==> config.mk <==
export PLATFORM = ihp-sg13g2
export DESIGN_NAME = hold_step_ctrl
export DESIGN_NICKNAME = d
export VERILOG_FILES = /design/src/rtl/hold_step_ctrl.sv
export SDC_FILE = /design/constraint.sdc
export NUM_CORES = 1
export LEC_CHECK = 0
export ABC_AREA = 1
export BUFFER_PORTS_ARGS = -buffer_cell sg13g2_buf_4
export CAP_MARGIN = 20
export CORE_AREA = 22 22 85 88
export DETAILED_ROUTE_END_ITERATION = 10
export DIE_AREA = 0 0 107 110
export GPL_ROUTABILITY_DRIVEN = 0
export PLACE_DENSITY_LB_ADDON = 0.12
export REMOVE_ABC_BUFFERS = 1
export SYNTH_ARGS = -nofsm -noshare
export SYNTH_HDL_FRONTEND = slang
export SYNTH_SLANG_ARGS = --single-unit
==> constraint.sdc <==
create_clock -name clk -period 1 [get_ports clk]
set_input_delay 0.1 -clock clk [delete_from_list [all_inputs] [get_ports clk]]
set_output_delay 0.1 -clock clk [all_outputs]
set_load 0.005 [all_outputs]
==> src/rtl/hold_step_ctrl.sv <==
// hold_step_ctrl: stalls the PC on hold instructions until a debounced SW[8] press, then loads SW[7:0] and steps once.
// Optional macro SINGLE_STEP_EN adds a step_mode input that treats every instruction as held.
module hold_step_ctrl #(
    parameter  int unsigned DB_CYCLES = 3,
    localparam int unsigned CW        = $clog2(DB_CYCLES + 1)
) (
    input  logic clk,
    input  logic reset,
    input  logic hold_req,
    input  logic sw_go,
`ifdef SINGLE_STEP_EN
    input  logic step_mode,
`endif
    output logic pc_en,
    output logic sw_load,
    output logic waiting
);

    typedef enum logic [2:0] {
        RUN,
        ARM,
        WAIT_PRESS,
        LOAD,
        WAIT_REL
    } state_t;

    state_t        state;
    state_t        state_nxt;
    logic          s1;
    logic          s2;
    logic          go_db;
    logic [CW-1:0] cnt;
    logic          held;
    logic          load_sel;

    always_ff @(posedge clk or negedge reset) begin
        if (!reset) begin
            s1 <= 1'b0;
            s2 <= 1'b0;
        end else begin
            s1 <= sw_go;
            s2 <= s1;
        end
    end

    // go_db flips only after DB_CYCLES consecutive samples that disagree with it
    always_ff @(posedge clk or negedge reset) begin
        if (!reset) begin
            go_db <= 1'b0;
            cnt   <= '0;
        end else if (s2 == go_db) begin
            cnt <= '0;
        end else if (cnt == CW'(DB_CYCLES - 1)) begin
            go_db <= s2;
            cnt   <= '0;
        end else begin
            cnt <= cnt + CW'(1);
        end
    end

`ifdef SINGLE_STEP_EN
    logic load_hold;

    always_comb begin
        held = hold_req | step_mode;
    end

    // remember, while still in RUN, whether the stall came from a real hold instruction
    always_ff @(posedge clk or negedge reset) begin
        if (!reset) begin
            load_hold <= 1'b0;
        end else if (state == RUN) begin
            load_hold <= hold_req;
        end
    end

    always_comb begin
        load_sel = load_hold;
    end
`else
    always_comb begin
        held     = hold_req;
        load_sel = 1'b1;
    end
`endif

    always_ff @(posedge clk or negedge reset) begin
        if (!reset) begin
            state <= RUN;
        end else begin
            state <= state_nxt;
        end
    end

    always_comb begin
        state_nxt = state;
        case (state)
            RUN:        if (held) state_nxt = go_db ? ARM : WAIT_PRESS;
            ARM:        if (!go_db) state_nxt = WAIT_PRESS;
            WAIT_PRESS: if (go_db) state_nxt = LOAD;
            LOAD:       state_nxt = WAIT_REL;
            WAIT_REL:   if (!go_db) state_nxt = RUN;
            default:    state_nxt = RUN;
        endcase
    end

    always_comb begin
        pc_en   = 1'b0;
        sw_load = 1'b0;
        waiting = 1'b1;
        case (state)
            RUN: begin
                pc_en   = !held;
                waiting = 1'b0;
            end
            LOAD: begin
                pc_en   = 1'b1;
                sw_load = load_sel;
            end
            default: begin
                pc_en = 1'b0;
            end
        endcase
    end

endmodule

==> reports/metrics.cfg <==
[min_path]
hp-class=in -> reg
min_to=s1$_DFF_PN0_
holdPathStages=1
worstHoldStart=sw_go

[sta]
grt_setup_unrepaired=no
slew_viol_final=0
tightest_slew_ns=0.130
setup-violations-final=0
skew_ns=0.00355
min_period_ns=0.868
drv_fanout=0
fin_tns_setup_ns=0
slew_headroom_pct=94.8
fin_crit_sh_pct=86.8
max_freq_mhz=1150
final_hold_viol_count=0

[worst_setup_path]
setup.worst_path.start_class=flop
rr_worst_depth=5
max_stage_delay_ns=0.24
worstReg2RegEnd=state[0]$_DFFE_PN0P_
arrival_ns=0.77
crit_path_end_kind=output pin
cp_top_family=simple AND/OR/NAND/NOR gates
timing.rr.start=state[2]$_DFFE_PN0P_
cp_data_required_time_ns=0.90
worstPathCellList=nor2_2, nand3b_1, nand2_1, buf_4
path_class=reg -> out
critPathSlowestCell=dfrbpq_1
critPathBufInv=1
crit_fanout=6
reg2reg_setup_slack_ns=0.23

[clock_network]
cts.path.max_buffers=2
cts.sinks=8
clk_pin_slew_worst_paths_ns=0.05
postCtsSetupBuffers=0
clock_latency_ns=0.15
cts-root-buf=buf_2
htree_num_levels=1
cts_tree=built
numCtsBuffers=3

[die]
ios=7
initial_core_util_pct=16.2
rows=17
core_area_um2=4040
die_w_um=107
dieArea_um2=11800
die_y_um=110
tap_cells=0

[place]
place.port_buffers=6
place_area_um2=742
dp_hpwl_um=854

[routing]
drcViolationCount=0
first_pass_iters=3
ant_nets=0
via_count=285
wl_per_cell_um=21.9
wl_um=1070
drt_iter0_drc=7
drt-vias-per-instance=5.82

[grt]
antenna_found_initial=0
grt_pass1_vias=291
grt_pass1_wl_um=1660
grt_start_max_net_pins=9
grt.total_usage_pct=1.43
grt_overflow_total=0

[synth]
syn_area_um2=655
synth_seq_cells=8
yosys-top-cells-area=dfrbpq_1, nand2_1, a21oi_1
synth_warnings=1
synth_top_area_share_pct=59.8
synth_cell_type_count=12
syn_avg_cell_area_um2=16.4
synth-seq-area-share_pct=59.8
synth_top_area_cell=dfrbpq_1
syn_inst=40

[finish]
final_cell_mix=nand2_1, dfrbpq_1, buf_4, nor2_1, a21oi_1
drive_above_1_share_pct=28.6
diodes=0
final_common_cell=nand2_1
area_growth_pct=18.6
fin_area_um2=777
fin_nets=55

[outcome]
outcome=finished clean

[pwr]
vdd_ir_drop_max_mv=11.1
leakagePower_nw=204
powerDensity_nw_per_um2=1430

[job]
drv_cap=0

==> cells in the mapped netlist (all sizes together) <==
| library cell | n |
|---|---|
| nor2b | 1 |
| nor3 | 1 |
| a21oi | 4 |
| o21ai | 2 |
| nand3b | 2 |
| nand4 | 1 |
| inv | 5 |
| nand2 | 9 |
| dfrbpq | 8 |
| nor2 | 7 |
==> metrics by stage <==
stage / std cells / total power (W) / hold slack, ns / setup WS, ns / utilization, %
global route: 49 / 0.00119 / 0.0143 / 0.0657 / 19.2
CTS: 49 / 0.00112 / 0.0265 / 0.0662 / 19.0
finish: 49 / 0.00111 / 0.0316 / 0.132 / 19.2
detailed placement: 46 / 0.000991 / 0.189 / 0.239 / 18.4
floorplan: 40 / 0.000844 / 0.132 / 0.338 / -
global placement: 46 / 0.00100 / 0.192 / 0.233 / 18.4
==> flip-flops by register name, summed over array words and instances (netlist names) <==
register / count
cnt: 2
go_db: 1
s1: 1
s2: 1
state: 3
==> metal layers <==
metal,wire length [um],GRT usage [%],vias up
Metal5,0,0,-
Metal2,525,3.27,132
Metal3,548,2.52,0
Metal4,0,0,0
Metal1,-,-,153
==> cell type report <==
type / instances / area, um2
timing repair buffer: 6 / 87.1
multi-input combinational: 27 / 240
fill: 306 / 3260
clock buffer: 3 / 27.2
inverter: 5 / 30.8
sequential: 8 / 392
==> power by group <==
group	internal [W]	switching, W
clock	0.0000593	0.0000687
combinational	0.000159	0.000172
sequential	0.000582	0.0000681
total	0.000801	0.000309
==> worst max path at each step <==
stage | startpoint | to | slack (ns) | cells after the start
5_1_grt | state[2]$_DFFE_PN0P_ | pc_en | 0.07 | 4
4_1_cts | state[0]$_DFFE_PN0P_ | pc_en | 0.07 | 5
3_3_place_gp | state[2]$_DFFE_PN0P_ | state[0]$_DFFE_PN0P_ | 0.23 | 5
2_1_floorplan | state[2]$_DFFE_PN0P_ | state[0]$_DFFE_PN0P_ | 0.34 | 5
6_report | state[2]$_DFFE_PN0P_ | pc_en | 0.13 | 4
3_5_place_dp | state[2]$_DFFE_PN0P_ | state[0]$_DFFE_PN0P_ | 0.24 | 5
==> cell families (layout without fill, tap and decap cells) <==
kind of cell | count (synthesis) | count (layout) | share of synthesized area [%]
compound gates | 6 | 6 | 8.31
buf+inv | 5 | 14 | 4.71
flops | 8 | 8 | 59.8
simple gates | 21 | 21 | 27.1
==> what timing repair did <==
item / in CTS / in global routing
hold buffers: 0 / 0
setup endpoints to repair: 0 / 1
gates resized for setup: 0 / 1
(Power assumes the default switching activity.)
